File: src/rtl/card_dealer.sv
// Card producer: draws LFSR or forced ranks into the player/dealer hand,
// applies soft-ace correction and presents totals, bust flags and display select.
module card_dealer #(
   parameter logic [15:0] LFSR_SEED  = 16'hACE1,
   parameter int          BUST_LIMIT = 21
) (
   input  logic       clock,
   input  logic       resetn,
   input  logic       new_hand,
   input  logic       deal_req,
   input  logic       deal_target,
   input  logic       card_load,
   input  logic [3:0] card_rank,
   output logic       busy,
   output logic       card_valid,
   output logic [4:0] card_value,
   output logic       card_target,
   output logic [4:0] player_total,
   output logic [4:0] dealer_total,
   output logic       player_bust,
   output logic       dealer_bust,
   output logic [1:0] disp_sel
);
   typedef enum logic [2:0] {
      IDLE = 3'd0,
      DRAW = 3'd1,
      ADD  = 3'd2,
      ADJ  = 3'd3,
      DONE = 3'd4
   } state_t;

   localparam logic [5:0] LIMIT = 6'(BUST_LIMIT);

   function automatic logic [4:0] rank_value(input logic [3:0] rank);
      logic [4:0] v;
      if (rank == 4'd1) v = 5'd11;
      else if (rank >= 4'd11) v = 5'd10;
      else v = {1'b0, rank};
      return v;
   endfunction

   function automatic logic [4:0] sat31(input logic [5:0] t);
      return (t > 6'd31) ? 5'd31 : t[4:0];
   endfunction

   state_t      state_r, state_nx;
   logic [15:0] lfsr_r, lfsr_nx;
   logic        tgt_r, tgt_nx, load_r, load_nx;
   logic [3:0]  rank_r, rank_nx;
   logic [5:0]  p_sum_r, p_sum_nx, d_sum_r, d_sum_nx;
   logic [1:0]  p_soft_r, p_soft_nx, d_soft_r, d_soft_nx;
   logic [5:0]  cur_sum_s, sum_upd_s;
   logic [1:0]  cur_soft_s, soft_upd_s;
   logic [3:0]  draw_rank_s;
   logic        rank_ok_s;
   logic [4:0]  value_nx;
   logic        target_nx, valid_nx, pbust_nx, dbust_nx;
   logic [1:0]  disp_nx;

   // Next-state, draw, accumulate and ace-downgrade logic
   always_comb begin
      state_nx   = state_r;
      lfsr_nx    = {1'b0, lfsr_r[15:1]} ^ (lfsr_r[0] ? 16'hB400 : 16'h0000);
      tgt_nx     = tgt_r;
      load_nx    = load_r;
      rank_nx    = rank_r;
      value_nx   = card_value;
      target_nx  = card_target;
      valid_nx   = 1'b0;
      pbust_nx   = player_bust;
      dbust_nx   = dealer_bust;
      disp_nx    = disp_sel;
      cur_sum_s  = tgt_r ? d_sum_r : p_sum_r;
      cur_soft_s = tgt_r ? d_soft_r : p_soft_r;
      sum_upd_s  = cur_sum_s;
      soft_upd_s = cur_soft_s;
      if (load_r) begin
         draw_rank_s = (rank_r >= 4'd1 && rank_r <= 4'd13) ? rank_r : 4'd10;
      end else begin
         draw_rank_s = lfsr_r[3:0];
      end
      rank_ok_s = (draw_rank_s != 4'd0) && (draw_rank_s <= 4'd13);

      case (state_r)
         IDLE: begin
            if (deal_req && !(deal_target ? dealer_bust : player_bust)) begin
               state_nx = DRAW;
               tgt_nx   = deal_target;
               load_nx  = card_load;
               rank_nx  = card_rank;
            end else begin
               state_nx = IDLE;
            end
         end
         DRAW: begin
            if (rank_ok_s) begin
               value_nx = rank_value(draw_rank_s);
               state_nx = ADD;
            end else begin
               state_nx = DRAW;
            end
         end
         ADD: begin
            sum_upd_s = cur_sum_s + {1'b0, card_value};
            if (card_value == 5'd11 && cur_soft_s != 2'd3) begin
               soft_upd_s = cur_soft_s + 2'd1;
            end else begin
               soft_upd_s = cur_soft_s;
            end
            state_nx = ADJ;
         end
         ADJ: begin
            // One soft ace downgraded per cycle until the hand fits or no soft aces remain
            if (cur_sum_s > LIMIT && cur_soft_s != 2'd0) begin
               sum_upd_s  = cur_sum_s - 6'd10;
               soft_upd_s = cur_soft_s - 2'd1;
               state_nx   = ADJ;
            end else begin
               state_nx  = DONE;
               valid_nx  = 1'b1;
               target_nx = tgt_r;
               pbust_nx  = (p_sum_r > LIMIT);
               dbust_nx  = (d_sum_r > LIMIT);
               disp_nx   = ((p_sum_r > LIMIT) || (d_sum_r > LIMIT)) ? 2'b10 : {1'b0, tgt_r};
            end
         end
         DONE: begin
            state_nx = IDLE;
         end
         default: begin
            state_nx = IDLE;
         end
      endcase

      p_sum_nx  = tgt_r ? p_sum_r  : sum_upd_s;
      p_soft_nx = tgt_r ? p_soft_r : soft_upd_s;
      d_sum_nx  = tgt_r ? sum_upd_s  : d_sum_r;
      d_soft_nx = tgt_r ? soft_upd_s : d_soft_r;

      if (new_hand) begin
         state_nx  = IDLE;
         p_sum_nx  = 6'd0;
         d_sum_nx  = 6'd0;
         p_soft_nx = 2'd0;
         d_soft_nx = 2'd0;
         valid_nx  = 1'b0;
         pbust_nx  = 1'b0;
         dbust_nx  = 1'b0;
         disp_nx   = 2'b00;
      end else begin
         state_nx = state_nx;
      end
   end

   // FSM state register
   always_ff @(posedge clock or negedge resetn) begin
      if (!resetn) state_r <= IDLE;
      else         state_r <= state_nx;
   end

   // Datapath and registered outputs
   always_ff @(posedge clock or negedge resetn) begin
      if (!resetn) begin
         lfsr_r       <= LFSR_SEED;
         tgt_r        <= 1'b0;
         load_r       <= 1'b0;
         rank_r       <= 4'd0;
         p_sum_r      <= 6'd0;
         d_sum_r      <= 6'd0;
         p_soft_r     <= 2'd0;
         d_soft_r     <= 2'd0;
         busy         <= 1'b0;
         card_valid   <= 1'b0;
         card_value   <= 5'd0;
         card_target  <= 1'b0;
         player_total <= 5'd0;
         dealer_total <= 5'd0;
         player_bust  <= 1'b0;
         dealer_bust  <= 1'b0;
         disp_sel     <= 2'b00;
      end else begin
         lfsr_r       <= lfsr_nx;
         tgt_r        <= tgt_nx;
         load_r       <= load_nx;
         rank_r       <= rank_nx;
         p_sum_r      <= p_sum_nx;
         d_sum_r      <= d_sum_nx;
         p_soft_r     <= p_soft_nx;
         d_soft_r     <= d_soft_nx;
         busy         <= (state_nx != IDLE);
         card_valid   <= valid_nx;
         card_value   <= value_nx;
         card_target  <= target_nx;
         player_total <= sat31(p_sum_nx);
         dealer_total <= sat31(d_sum_nx);
         player_bust  <= pbust_nx;
         dealer_bust  <= dbust_nx;
         disp_sel     <= disp_nx;
      end
   end
endmodule

File: config.mk
export PLATFORM = ihp-sg13g2
export DESIGN_NAME = card_dealer
export DESIGN_NICKNAME = d
export VERILOG_FILES = /design/src/rtl/card_dealer.sv
export SDC_FILE = /design/constraint.sdc
export NUM_CORES = 1
export LEC_CHECK = 0
export ABC_CLOCK_PERIOD_IN_PS = 1800
export BUFFER_PORTS_ARGS = -buffer_cell sg13g2_buf_2
export CAP_MARGIN = 20
export CORE_MARGIN = 24
export CORE_UTILIZATION = 54
export DETAILED_ROUTE_END_ITERATION = 7
export GPL_TIMING_DRIVEN = 1
export PLACE_DENSITY = 0.79
export SETUP_SLACK_MARGIN = 0.4
export SLEW_MARGIN = 20
export SYNTH_ARGS = -nofsm -noshare
export SYNTH_HDL_FRONTEND = slang
export SYNTH_SLANG_ARGS = --single-unit
File: constraint.sdc
create_clock -name clock -period 1.8 [get_ports clock]
set_clock_uncertainty 0.2 [all_clocks]
set_input_delay 0.27 -clock clock [delete_from_list [all_inputs] [get_ports clock]]
set_output_delay 0.27 -clock clock [all_outputs]
set_load 0.02 [all_outputs]
---- After elaboration in Yosys (flattened, before gate mapping) ----
Index checks and enable logic that the tools add are counted.
word-level totals
  ROM bits ................................ 0
  register bits after elaboration ......... 63
  memories ................................ 0
  latch bits .............................. 0
  input port bits ......................... 10
  bits in writable memories ............... 0
cells by class
  bitwise logic cells ..................... 2
  shift-type cells ........................ 0
  multiplexer cells ....................... 41
  divide/modulo/power cells ............... 0
  $mul .................................... 0
  equality and inequality tests ........... 8
  $add $sub $neg .......................... 4
  $lt $le $gt $ge ......................... 9
  reduce and logical (&&, ||, !) cells .... 17
operators with widths
  kind                                                                   count
  6-bit 2-to-1 mux                                                       6
  6-bit by 5-bit > comparator with 1-bit output, second input constant   5
  2-bit 2-to-1 mux                                                       12
  16-bit 2-to-1 mux                                                      1
  4-bit 2-to-1 mux                                                       4
  15-bit by 16-bit bitwise XOR with 16-bit output                        1
  3-bit case mux with 4 select lines                                     1
  6-bit case mux with 2 select lines                                     1
  1-bit 2-to-1 mux                                                       11
  5-bit 2-to-1 mux                                                       2
  4-bit <= comparator, second input constant                             2
  2-bit AND reduction                                                    4
  6-bit by 5-bit adder with 6-bit output                                 1
  3-bit by 2-bit == test with 1-bit output, second input constant        2
  3-bit 2-to-1 mux                                                       2
  2-bit != test, second input constant                                   3
  2-bit nonzero test                                                     3
  6-bit by 4-bit subtractor with 6-bit output, second input constant     1
  5-bit by 4-bit == test with 1-bit output, second input constant        1
  1-bit logical AND                                                      5
  4-bit by 1-bit == test with 1-bit output, second input constant        1
  4-bit by 1-bit >= comparator with 1-bit output, second input constant  1
  4-bit >= comparator, second input constant                             1
  2-bit case mux with 2 select lines                                     1
  9 further kinds                                                        9

---- Logic depth before layout (Yosys ltp) ----
Gate-level depths: netlist of run 1.
  depth after elaboration ................. 10
  depth in mapped cells ................... 10

---- Worst setup path before layout of run 1 ----
OpenSTA, ideal clock, no wires.
  path type ............................... reg2reg
  start ................................... register tgt_r
  end ..................................... register dealer_total[3]
  setup time .............................. 124 ps
  slack ................................... 57 ps
  data arrival time ....................... 1419 ps
  clock period less this slack ............ 1743 ps
  stages on the path, launching flop included .. 9
  cells stage by stage .................... dfrbpq_1 -> buf_8 -> mux2_2 -> a22oi_1 -> nand2_2 -> mux2_2 -> nand4_1 -> mux2_1 -> or4_1
on the way
  word-level cells in the longest chain between the ends .. 9
  elaborated cells between the ends (all ways) .. 13
  classes of those cells .................. add/sub: 2; order compare: 2; mux: 7; reduce/logical: 2
ends and longest elaborated chain
  what                                                                                 line    source
  from (decl)                                                                          48      logic tgt_r, tgt_nx, load_r, load_nx;
  from (signal assigned)                                                               183     tgt_r <= tgt_nx;
  6-bit 2-to-1 mux or 2-bit 2-to-1 mux (tied branches)                                 73, 74
  6-bit by 5-bit > comparator with 1-bit output or 2-bit nonzero test (tied branches)  114     if (cur_sum_s > LIMIT && cur_soft_s != 2'd0) begin
  1-bit logical AND                                                                    114
  6-bit 2-to-1 mux                                                                     114
  6-bit case mux with 2 select lines                                                   84      case (state_r)
  6-bit 2-to-1 mux (*)                                                                 137     d_sum_nx = tgt_r ? sum_upd_s : d_sum_r;
  6-bit 2-to-1 mux (*)                                                                 140     if (new_hand) begin
  6-bit by 5-bit > comparator with 1-bit output                                        43      return (t > 6'd31) ? 5'd31 : t[4:0];
  5-bit 2-to-1 mux (*)                                                                 43
  to (signal assigned)                                                                 195     dealer_total <= sat31(d_sum_nx);
  to (decl)                                                                            19      output logic [4:0] dealer_total,
Mark *: on every way between the ends. The rest lies on a longest branch, timed or not.
A chain may end at the register's enable or synchronous reset.

---- Final worst setup path of run 1 ----
  start ................................... register tgt_r
  end ..................................... register dealer_total[1]
Same word-level chain as after synthesis.

==> qor.csv, run 1 <==
metric;value;unit
critical_path.max_fanout;6;
critical_path.startpoint;tgt_r;
floorplan.die.width;155;µm
boundaryPins;32;
maxSlewHeadroom;91.0;%
fin_tns_setup;0;ns
ys_warn_count;1;
postLayoutCellArea;7580;µm²
overflow;0;
yosys_most_used_dff;sg13g2_dfrbpq_1;
netlist_instances;364;
fmax;560;MHz
crit_path_start_kind;flop;
route.metal4.wl;885;µm
final.period_utilization;99.2;%
run_status;complete, but fails checks;
gr-usage-all-layers;7.18;%
r2r_end;dealer_total[1];
vias_per_cell;6.38;
drt_first_pass_iters;4;
min-delay-start;lfsr_r[9];
overall_die_area;23900;µm²
timing.setup.critical_path_class;reg2reg;
post_route_cells_drive_above_1_share;21.3;%
yosysTopAreaCellShare;48.6;%
final_critical_path_setup_slack;0.0149;ns
worst-endpoint-required;1.81;ns
h-tree-depth;4;
synthToLayoutAreaGrowth;23.2;%
tritoncts_num_sinks;61;
first_global_vias;3054;
grt_pass1_wl;19400;µm
vias;3140;
timing.reg2reg.worst_path_depth;9;
dieHeight;155;µm
cts-root-buf;sg13g2_buf_4;
clk_transition_reported_paths;0.03;ns
timing.final.crit_period;1.79;ns
drc_errors;0;
timing.hold.worst.class;reg2reg;
p_leak;260;nW
grt_setup_unrepaired;true;
drt-total-wl;12300;µm
synthesis.nets;374;
topRoutingLayerUsed;Metal5;
worst_r2r_startpoint;tgt_r;
antenna_violating_nets_post_route;0;
post_synth_main_area_contributors;sg13g2_dfrbpq_1 49%, sg13g2_mux2_1 5.3%, sg13g2_a21oi_1 4.9%;
grt_max_degree;17;
antenna_violations_before_repair;0;
cp_data_arrival_time;1.79;ns
clock_path_buffers;2;
wire_per_inst;25.1;µm
violated_checks;max-fanout violations;
cap_viol_max_count;0;
postSynthAreaPerCell;16.9;µm²
yosysMostFrequentCell;sg13g2_dfrbpq_1;
combined_area_of_all_synthesized_cells;6150;µm²
net_count_final;501;
initial_util;56.6;%
post-dp-hpwl;8750;µm
antenna_cells;0;
detailedRoute.firstIterationViolations;218;
detail_route.wirelength.metal2;6310;µm
max-vdd-ir-drop;7.73;mV
final-hold-violation-count;0;
synth.largest_area_cell;sg13g2_dfrbpq_1;
num_rows;27;
seq_area_frac_synth;48.6;%
timing.reg2reg.setup_slack;0.01;ns
synth.distinct_cells;37;
portBuffers;30;
globalplace.congestion;0.482;
cts_tree;done;
cts_made_buffers;17;
postPlaceCellArea;6620;µm²
end_kind;flop;
detailroute.wirelength.metal3;5100;µm
maxSlewViolCount;0;
nWellTaps;0;
postSynthRegisterBits;61;
timing.critical_path.to;dealer_total[1];
coreArea;10900;µm²
fanout_violations;1;
synth.cells.most_frequent;61 x sg13g2_dfrbpq_1, 41 x sg13g2_nor2_1, 33 x sg13g2_a21oi_1;
final-setup-viol-count;0;
powerDensity;619;nW/µm²
clk-insertion-delay-late;0.33;ns
dpl_worst_slack;-0.0831;ns
max_slew.worst_pin.slew;0.227;ns
==> cells in the final DEF (no fill, tap or decap), types with 4 or more instances in the layout <==
cell	n
sg13g2_nor2b_1	7
sg13g2_buf_4	5
sg13g2_a21o_1	9
sg13g2_nand2_1	22
sg13g2_a221oi_1	5
sg13g2_mux2_1	18
sg13g2_nand3b_1	6
sg13g2_or2_1	5
sg13g2_dlygate4sd3_1	9
sg13g2_a21oi_1	22
sg13g2_xor2_1	6
sg13g2_inv_1	20
sg13g2_nand2b_1	7
sg13g2_o21ai_1	13
sg13g2_buf_2	40
sg13g2_nand2_2	4
sg13g2_nor2_1	36
sg13g2_nand3_1	15
sg13g2_mux2_2	5
sg13g2_a21oi_2	11
sg13g2_xnor2_1	7
sg13g2_dfrbpq_2	5
sg13g2_nor2_2	5
sg13g2_and2_1	10
sg13g2_nor3_1	12
sg13g2_a22oi_1	7
sg13g2_dfrbpq_1	56
sg13g2_nand4_1	10
sg13g2_buf_1	71
sg13g2_buf_8	20
==> how the worst min path moves through the flow <==
stage,to,depth (start not counted)
floorplan,lfsr_r[3],0
global placement,lfsr_r[3],0
detailed placement,lfsr_r[8],0
CTS,lfsr_r[8],0
global route,lfsr_r[8],0
finish,lfsr_r[8],0
==> state kept, by name, summed over array words and instances (netlist names), 2 cells and up <==
register      count
lfsr_r           16
d_sum_r           6
p_sum_r           6
dealer_total      5
player_total      5
card_value        4
rank_r            4
d_soft_r          2
disp_sel          2
p_soft_r          2
state_r           2
==> timing repair <==
item                                    in CTS  in global routing
pin swaps                                   14                 24
hold buffers                                 9                  0
hold endpoints to repair                    11                  0
endpoints found under the setup margin      31                 36
gates resized for setup                     12                 24
setup buffers                               17                 16
==> through the flow <==
step / util [%] / power (mW) / hold WS, ns / std cells
final: 69.7 / 4.69 / 0.00142 / 492
after global routing: 69.7 / 4.93 / 0.0107 / 492
after CTS: 67.6 / 4.57 / 0.00321 / 476
after detailed placement: 60.9 / 3.43 / -0.0121 / 430
after global placement: 60.9 / 3.39 / -0.0150 / 430
after floorplan: - / 3.15 / -0.0164 / 364
==> cells by family after synthesis <==
group	Yosys count	synth area share (%)
xor gates and xnor gates	13	3.07
DFF	61	48.6
muxes	23	6.93
buffers and inverters	38	6.55
and+or+nand+nor	161	23.7
other	1	0.118
AOI/OAI and AO/OA	67	11.1
==> layer usage <==
metal / GRT usage, % / vias up
Metal5: 0 / -
Metal4: 0.0571 / 7
Metal3: 10.7 / 154
Metal2: 18.8 / 1413
Metal1: - / 1566
==> power breakdown <==
part | switching [mW] | internal (mW)
logic | 0.774 | 0.635
registers | 0.126 | 2.11
clock network | 0.374 | 0.673
==> area by class of cell <==
cell class,count,area (µm²)
Tie cell,1,7.26
Clock buffer,17,392
Clock inverter,3,16.3
Inverter,18,111
Fill cell,502,3300
Timing Repair Buffer,128,1180
Sequential cell,61,3000
Multi-Input combinational cell,264,2880
==> worst max-delay path, cell delays in order, from the launching register on <==
cell and delay [ns]:
sg13g2_dfrbpq_2 0.21, sg13g2_buf_2 0.09, sg13g2_nand3b_1 0.13, sg13g2_and2_1 0.10
sg13g2_a221oi_1 0.21, sg13g2_buf_8 0.14, sg13g2_a21oi_2 0.12, sg13g2_nand2_2 0.07
sg13g2_mux2_1 0.18, sg13g2_or4_1 0.20
Power figures use the tool's default switching activity.
==> run 2, diff against run 1 <==
--- a/config.mk
+++ b/config.mk
@@ -5,14 +5,14 @@
 export SDC_FILE = /design/constraint.sdc
 export NUM_CORES = 1
 export LEC_CHECK = 0
-export ABC_CLOCK_PERIOD_IN_PS = 1800
+export ABC_CLOCK_PERIOD_IN_PS = 1750
 export BUFFER_PORTS_ARGS = -buffer_cell sg13g2_buf_2
 export CAP_MARGIN = 20
 export CORE_MARGIN = 24
-export CORE_UTILIZATION = 54
+export CORE_UTILIZATION = 59
 export DETAILED_ROUTE_END_ITERATION = 7
 export GPL_TIMING_DRIVEN = 1
-export PLACE_DENSITY = 0.79
+export PLACE_DENSITY = 0.82
 export SETUP_SLACK_MARGIN = 0.4
 export SLEW_MARGIN = 20
 export SYNTH_ARGS = -nofsm -noshare
==> constraint.sdc (replaced) <==
create_clock -name clock -period 1.75 [get_ports clock]
set_clock_uncertainty 0.2 [all_clocks]
set_input_delay 0.2625 -clock clock [delete_from_list [all_inputs] [get_ports clock]]
set_output_delay 0.2625 -clock clock [all_outputs]
set_load 0.02 [all_outputs]
==> run 2 against run 1 <==
Net effect:
- the flow finishes with violations (negative hold slack, max-fanout violations, negative setup slack)
- count of clock-buffer cells in the layout stayed put
- sequential share of layout area down 0.52 points
- worst setup slack worse by 0.086 ns
- non-clock buffer count up 13
- maximum frequency fell by 2.0%
- critical path depth rose by 1
- sequential cell count is the same
- global-route usage grew 0.41 points
- worst hold slack worse by 0.0024 ns
- clock power up 4%
- largest cell class unchanged
==> qor.csv, run 2 (synthesized netlist as in run 1, its figures left out) <==
metric;value;unit
run_status;complete, but fails checks;
violated_checks;negative hold slack, max-fanout violations, negative setup slack;
fin_tns_setup;-0.214;ns
powerDensity;639;nW/µm²
vias_per_cell;6.46;
final-hold-violation-count;1;
clock_path_buffers;2;
max-vdd-ir-drop;6.78;mV
p_leak;206;nW
grt_setup_unrepaired;true;
timing.critical_path.buf_inv;3;
tritoncts_num_sinks;61;
crit_path_start_kind;flop;
comb_power_share;31.2;%
top_register;lfsr_r;
dieHeight;150;µm
vias;3264;
end_kind;flop;
biggestRegsByFlops;lfsr_r x16, d_sum_r x6, p_sum_r x6;
num_rows;26;
final.period_utilization;104;%
post-dp-hpwl;8820;µm
gr-usage-all-layers;7.59;%
seq_pwr_share;46.7;%
boundaryPins;32;
synthToLayoutAreaGrowth;25.0;%
detailedRoute.firstIterationViolations;217;
clk-insertion-delay-late;0.33;ns
grt_pass1_wl;19200;µm
portBuffers;30;
overall_die_area;22500;µm²
worst_hold_slack;-0.000984;ns
postPlaceCellArea;6670;µm²
timing.critical_path.cells;buf_8 -> mux2_1 -> a22oi_1 -> buf_1 -> a21oi_2 -> a22oi_1 -> buf_2 -> nand2_2 -> mux2_1 -> or4_1;
cp_data_arrival_time;1.83;ns
fanout_violations;1;
antenna_cells;0;
clock_power_share;22.1;%
timing.setup.critical_path_class;reg2reg;
path_delay_family;buffers and inverters;
coreArea;10000;µm²
nWellTaps;0;
largest_reg_flops;16;
postLayoutCellArea;7690;µm²
antenna_violating_nets_post_route;0;
worst_path_max_delay_cell;sg13g2_or4_1;
net_count_final;514;
worst-endpoint-required;1.76;ns
final-setup-viol-count;9;
grt_max_degree;17;
wire_per_inst;25.1;µm
clk_transition_reported_paths;0.03;ns
post_route_cells_drive_above_1_share;22.4;%
globalplace.congestion;0.471;
most-common-layout-cells;78 x sg13g2_buf_1, 53 x sg13g2_dfrbpq_1, 45 x sg13g2_buf_2;
h-tree-depth;4;
power.internal;3.57;mW
cts-root-buf;sg13g2_buf_4;
timing.hold.worst.class;reg2reg;
drt_first_pass_iters;5;
antenna_violations_before_repair;0;
cts_made_buffers;17;
critical_path.max_fanout;8;
timing.final.crit_period;1.82;ns
crit_path_max_incr_delay;0.21;ns
switching_power;1.34;mW
cts_tree;done;
max_slew.worst_pin.slew;0.244;ns
drc_errors;0;
drt-total-wl;12700;µm
final_critical_path_setup_slack;-0.0708;ns
first_global_vias;3074;
overflow;0;
layout_commonest_cell;sg13g2_buf_1;
cap_viol_max_count;0;
fmax;549;MHz
maxSlewHeadroom;90.3;%
maxSlewViolCount;0;
initial_util;61.5;%
sw_frac_of_total;27.3;%
floorplan.die.width;150;µm
## run 2: cell count changes in the layout (fill, tap and decap cells not counted), moves of 3 or more
cell / previous run / this run
sg13g2_buf_1: 71 / 78
sg13g2_dfrbpq_2: 5 / 8
sg13g2_dfrbpq_1: 56 / 53
sg13g2_buf_2: 40 / 45
## run 2: cell type report
cell class / count / area (µm²)
repair buffers: 141 / 1290
multi-input cells: 264 / 2870
fillers: 397 / 2310
flip-flops and latches: 61 / 3000
clock inverters: 3 / 16.3
inverters: 18 / 111
clock buffers: 17 / 392
tie cells: 1 / 7.26
## run 2: worst paths after layout
check	cells past startpoint	end	slack (ns)	start
worst max-delay path	10	dealer_total[3]	-0.07	tgt_r
worst min-delay path	0	lfsr_r[6]	-0.001	lfsr_r[7]
worst max register to register	10	dealer_total[3]	-0.07	tgt_r
worst min register to register	0	lfsr_r[6]	-0.001	lfsr_r[7]
max in group asynchronous	4	player_total[1]	0.60	resetn
min in group asynchronous	2	p_sum_r[5]	0.30	resetn
## run 2: power groups by stage
| stage | Clock, mW | Sequential, mW | Combinational [mW] |
|---|---|---|---|
| after floorplan | 0 | 2.31 | 0.924 |
| after global placement | 0 | 2.28 | 1.24 |
| after detailed placement | 0 | 2.29 | 1.27 |
| after CTS | 1.09 | 2.28 | 1.31 |
| after global routing | 1.17 | 2.32 | 1.67 |
| final | 1.09 | 2.30 | 1.53 |
## run 2: layer usage
metal	vias up	track usage (%)	wire (µm)
Metal1	1596	-	-
Metal3	139	11.3	5320
Metal4	4	0.207	684
Metal2	1525	19.8	6640
Metal5	-	0	12
## run 2: what timing repair did
item,4_1_cts,5_1_grt
hold endpoints to repair,9,1
gates cloned,0,0
hold buffers,9,1
setup endpoints to repair,37,44
setup buffers,9,32
resized for setup,9,32
pin swaps,17,25
## run 2: metrics by stage
| step | instances | utilization, % | power [mW] | worst slack, ns |
|---|---|---|---|---|
| floorplan | 364 | - | 3.24 | 0.0824 |
| global placement | 434 | 66.7 | 3.53 | 0.00813 |
| detailed placement | 434 | 66.7 | 3.57 | -0.0471 |
| CTS | 472 | 73.3 | 4.68 | 0.0164 |
| global route | 505 | 76.9 | 5.16 | -0.135 |
| finish | 505 | 76.9 | 4.92 | -0.0708 |
==> run 3, diff against run 2 <==
--- a/config.mk
+++ b/config.mk
@@ -12,6 +12,7 @@
 export CORE_UTILIZATION = 59
 export DETAILED_ROUTE_END_ITERATION = 7
 export GPL_TIMING_DRIVEN = 1
+export HOLD_SLACK_MARGIN = 0.06
 export PLACE_DENSITY = 0.82
 export SETUP_SLACK_MARGIN = 0.4
 export SLEW_MARGIN = 20
==> run 3 against run 2 <==
Net effect:
- the flow finishes with violations (max-fanout violations, negative setup slack)
- via count increased by 8.1%
- core utilization increased by 2.0 points
- sequential power about the same
- clock power about the same
- combinational power increased by 5%
- cell area increased by 2.5%
- count of clock-buffer cells in the layout unchanged
- power increased by 2.0%
- global-route usage increased by 0.43 points
- sequential share of layout area decreased by 0.95 points
- non-clock buffer count increased by 14
- die area unchanged
==> qor.csv, run 3 (synthesized netlist as in run 1, its figures left out) <==
metric;value;unit
detailedRoute.firstIterationViolations;356;
p_leak;202;nW
grt_pass1_wl;20200;µm
synthToLayoutAreaGrowth;28.2;%
floorplan.die.width;150;µm
most-common-layout-cells;81 x sg13g2_buf_1, 52 x sg13g2_dfrbpq_1, 45 x sg13g2_buf_2;
end_kind;flop;
cts-root-buf;sg13g2_buf_4;
crit_path_start_kind;flop;
dieHeight;150;µm
final_critical_path_setup_slack;-0.101;ns
max_slew.worst_pin.slew;0.263;ns
timing.final.crit_period;1.85;ns
crit_path_frequent_cell;sg13g2_nand4_1;
vias_per_cell;6.80;
clk-insertion-delay-late;0.33;ns
drc_errors;0;
antenna_violations_before_repair;0;
final-hold-violation-count;0;
boundaryPins;32;
drt-total-wl;15200;µm
layout_commonest_cell;sg13g2_buf_1;
clk_transition_reported_paths;0.03;ns
initial_util;61.5;%
largest_reg_flops;16;
clock_path_buffers;2;
cts_tree;done;
fmax;540;MHz
timing.hold.worst.class;in2reg;
post-dp-hpwl;8820;µm
critical_path.max_fanout;8;
worst_hold_slack;0.0869;ns
antenna_cells;0;
vias;3529;
overall_die_area;22500;µm²
maxSlewViolCount;0;
h-tree-depth;4;
placedCellCount;434;
cp_data_arrival_time;1.84;ns
drt_first_pass_iters;4;
final-setup-viol-count;12;
final_util;78.9;%
antenna_violating_nets_post_route;0;
cts_made_buffers;17;
timing.critical_path.buf_inv;3;
top_register;lfsr_r;
timing.critical_path.cells;buf_8 -> buf_1 -> and2_1 -> a21oi_2 -> mux2_1 -> a22oi_1 -> nand4_1 -> buf_2 -> nand2_1 -> nand4_1;
wire_per_inst;29.3;µm
post_route_cells_drive_above_1_share;21.6;%
biggestRegsByFlops;lfsr_r x16, d_sum_r x6, p_sum_r x6;
run_status;complete, but fails checks;
num_rows;26;
violated_checks;max-fanout violations, negative setup slack;
tritoncts_num_sinks;61;
net_count_final;528;
gr-usage-all-layers;8.02;%
grt_setup_unrepaired;true;
portBuffers;30;
first_global_vias;3105;
post_layout_nonfiller_instances;519;
coreArea;10000;µm²
worst_path_max_delay_cell;sg13g2_nand4_1;
worst-endpoint-required;1.73;ns
nWellTaps;0;
grt_max_degree;17;
powerDensity;636;nW/µm²
final.period_utilization;106;%
cap_viol_max_count;0;
fanout_violations;1;
crit_path_max_incr_delay;0.21;ns
timing.setup.critical_path_class;reg2reg;
overflow;0;
path_delay_family;simple AND/OR/NAND/NOR gates;
maxSlewHeadroom;89.5;%
max-vdd-ir-drop;6.44;mV
globalplace.congestion;0.471;
run 3: cell count changes in the layout (fill, tap and decap cells not counted), sizes merged:
cell         before  now
buf             148  151
dlygate4sd3      10   21
run 3: final timing paths:
check | slack [ns] | startpoint | depth (start not counted) | end
min reg2reg | 0.09 | lfsr_r[11] | 1 | lfsr_r[10]
min | 0.09 | deal_req | 5 | tgt_r
max in group asynchronous | 0.57 | resetn | 4 | player_total[1]
max reg2reg | -0.10 | tgt_r | 10 | player_total[3]
min in group asynchronous | 0.30 | resetn | 2 | p_sum_r[5]
max | -0.10 | tgt_r | 10 | player_total[3]
run 3: routing by layer:
| layer | track usage [%] | up-vias | wire (µm) |
|---|---|---|---|
| Metal2 | 21.7 | 1664 | 7530 |
| Metal5 | 0 | - | 13 |
| Metal1 | - | 1622 | - |
| Metal3 | 11.4 | 241 | 6010 |
| Metal4 | 0.207 | 2 | 1630 |
run 3: worst min-delay path: stages:
cell and delay [ns]:
sg13g2_buf_2 0.06, sg13g2_nand3_1 0.04, sg13g2_buf_1 0.08, sg13g2_o21ai_1 0.06, sg13g2_nand2_1 0.04
run 3: stage by stage:
stage                     area, µm²  setup slack [ns]  TNS, ns  power, mW
final                          7890            -0.101   -0.590       5.01
after global routing           7890            -0.150    -1.98       5.24
after CTS                      7520            0.0164        0       4.68
after detailed placement       6670           -0.0471   -0.266       3.57
after global placement         6670           0.00813        0       3.53
after floorplan                6190            0.0824        0       3.24
run 3: layout make-up:
cell class | count | area (µm²)
timing repair buffer | 155 | 1490
clock inverter | 3 | 16.3
clock buffer | 17 | 392
multi-input combinational | 264 | 2870
sequential | 61 | 3000
inverter | 18 | 111
fill | 361 | 2110
tie | 1 | 7.26
run 3: repair_timing:
item / 4_1_cts / 5_1_grt
endpoints found under the setup margin: 37 / 44
gates resized for setup: 9 / 31
setup buffers: 9 / 35
hold buffers: 21 / 0
pin swaps: 17 / 25
hold endpoints to repair: 24 / 0
run 3: report_power, final:
part,switching (mW),internal (mW)
sequential,0.131,2.17
combinational,0.891,0.720
clock,0.407,0.693
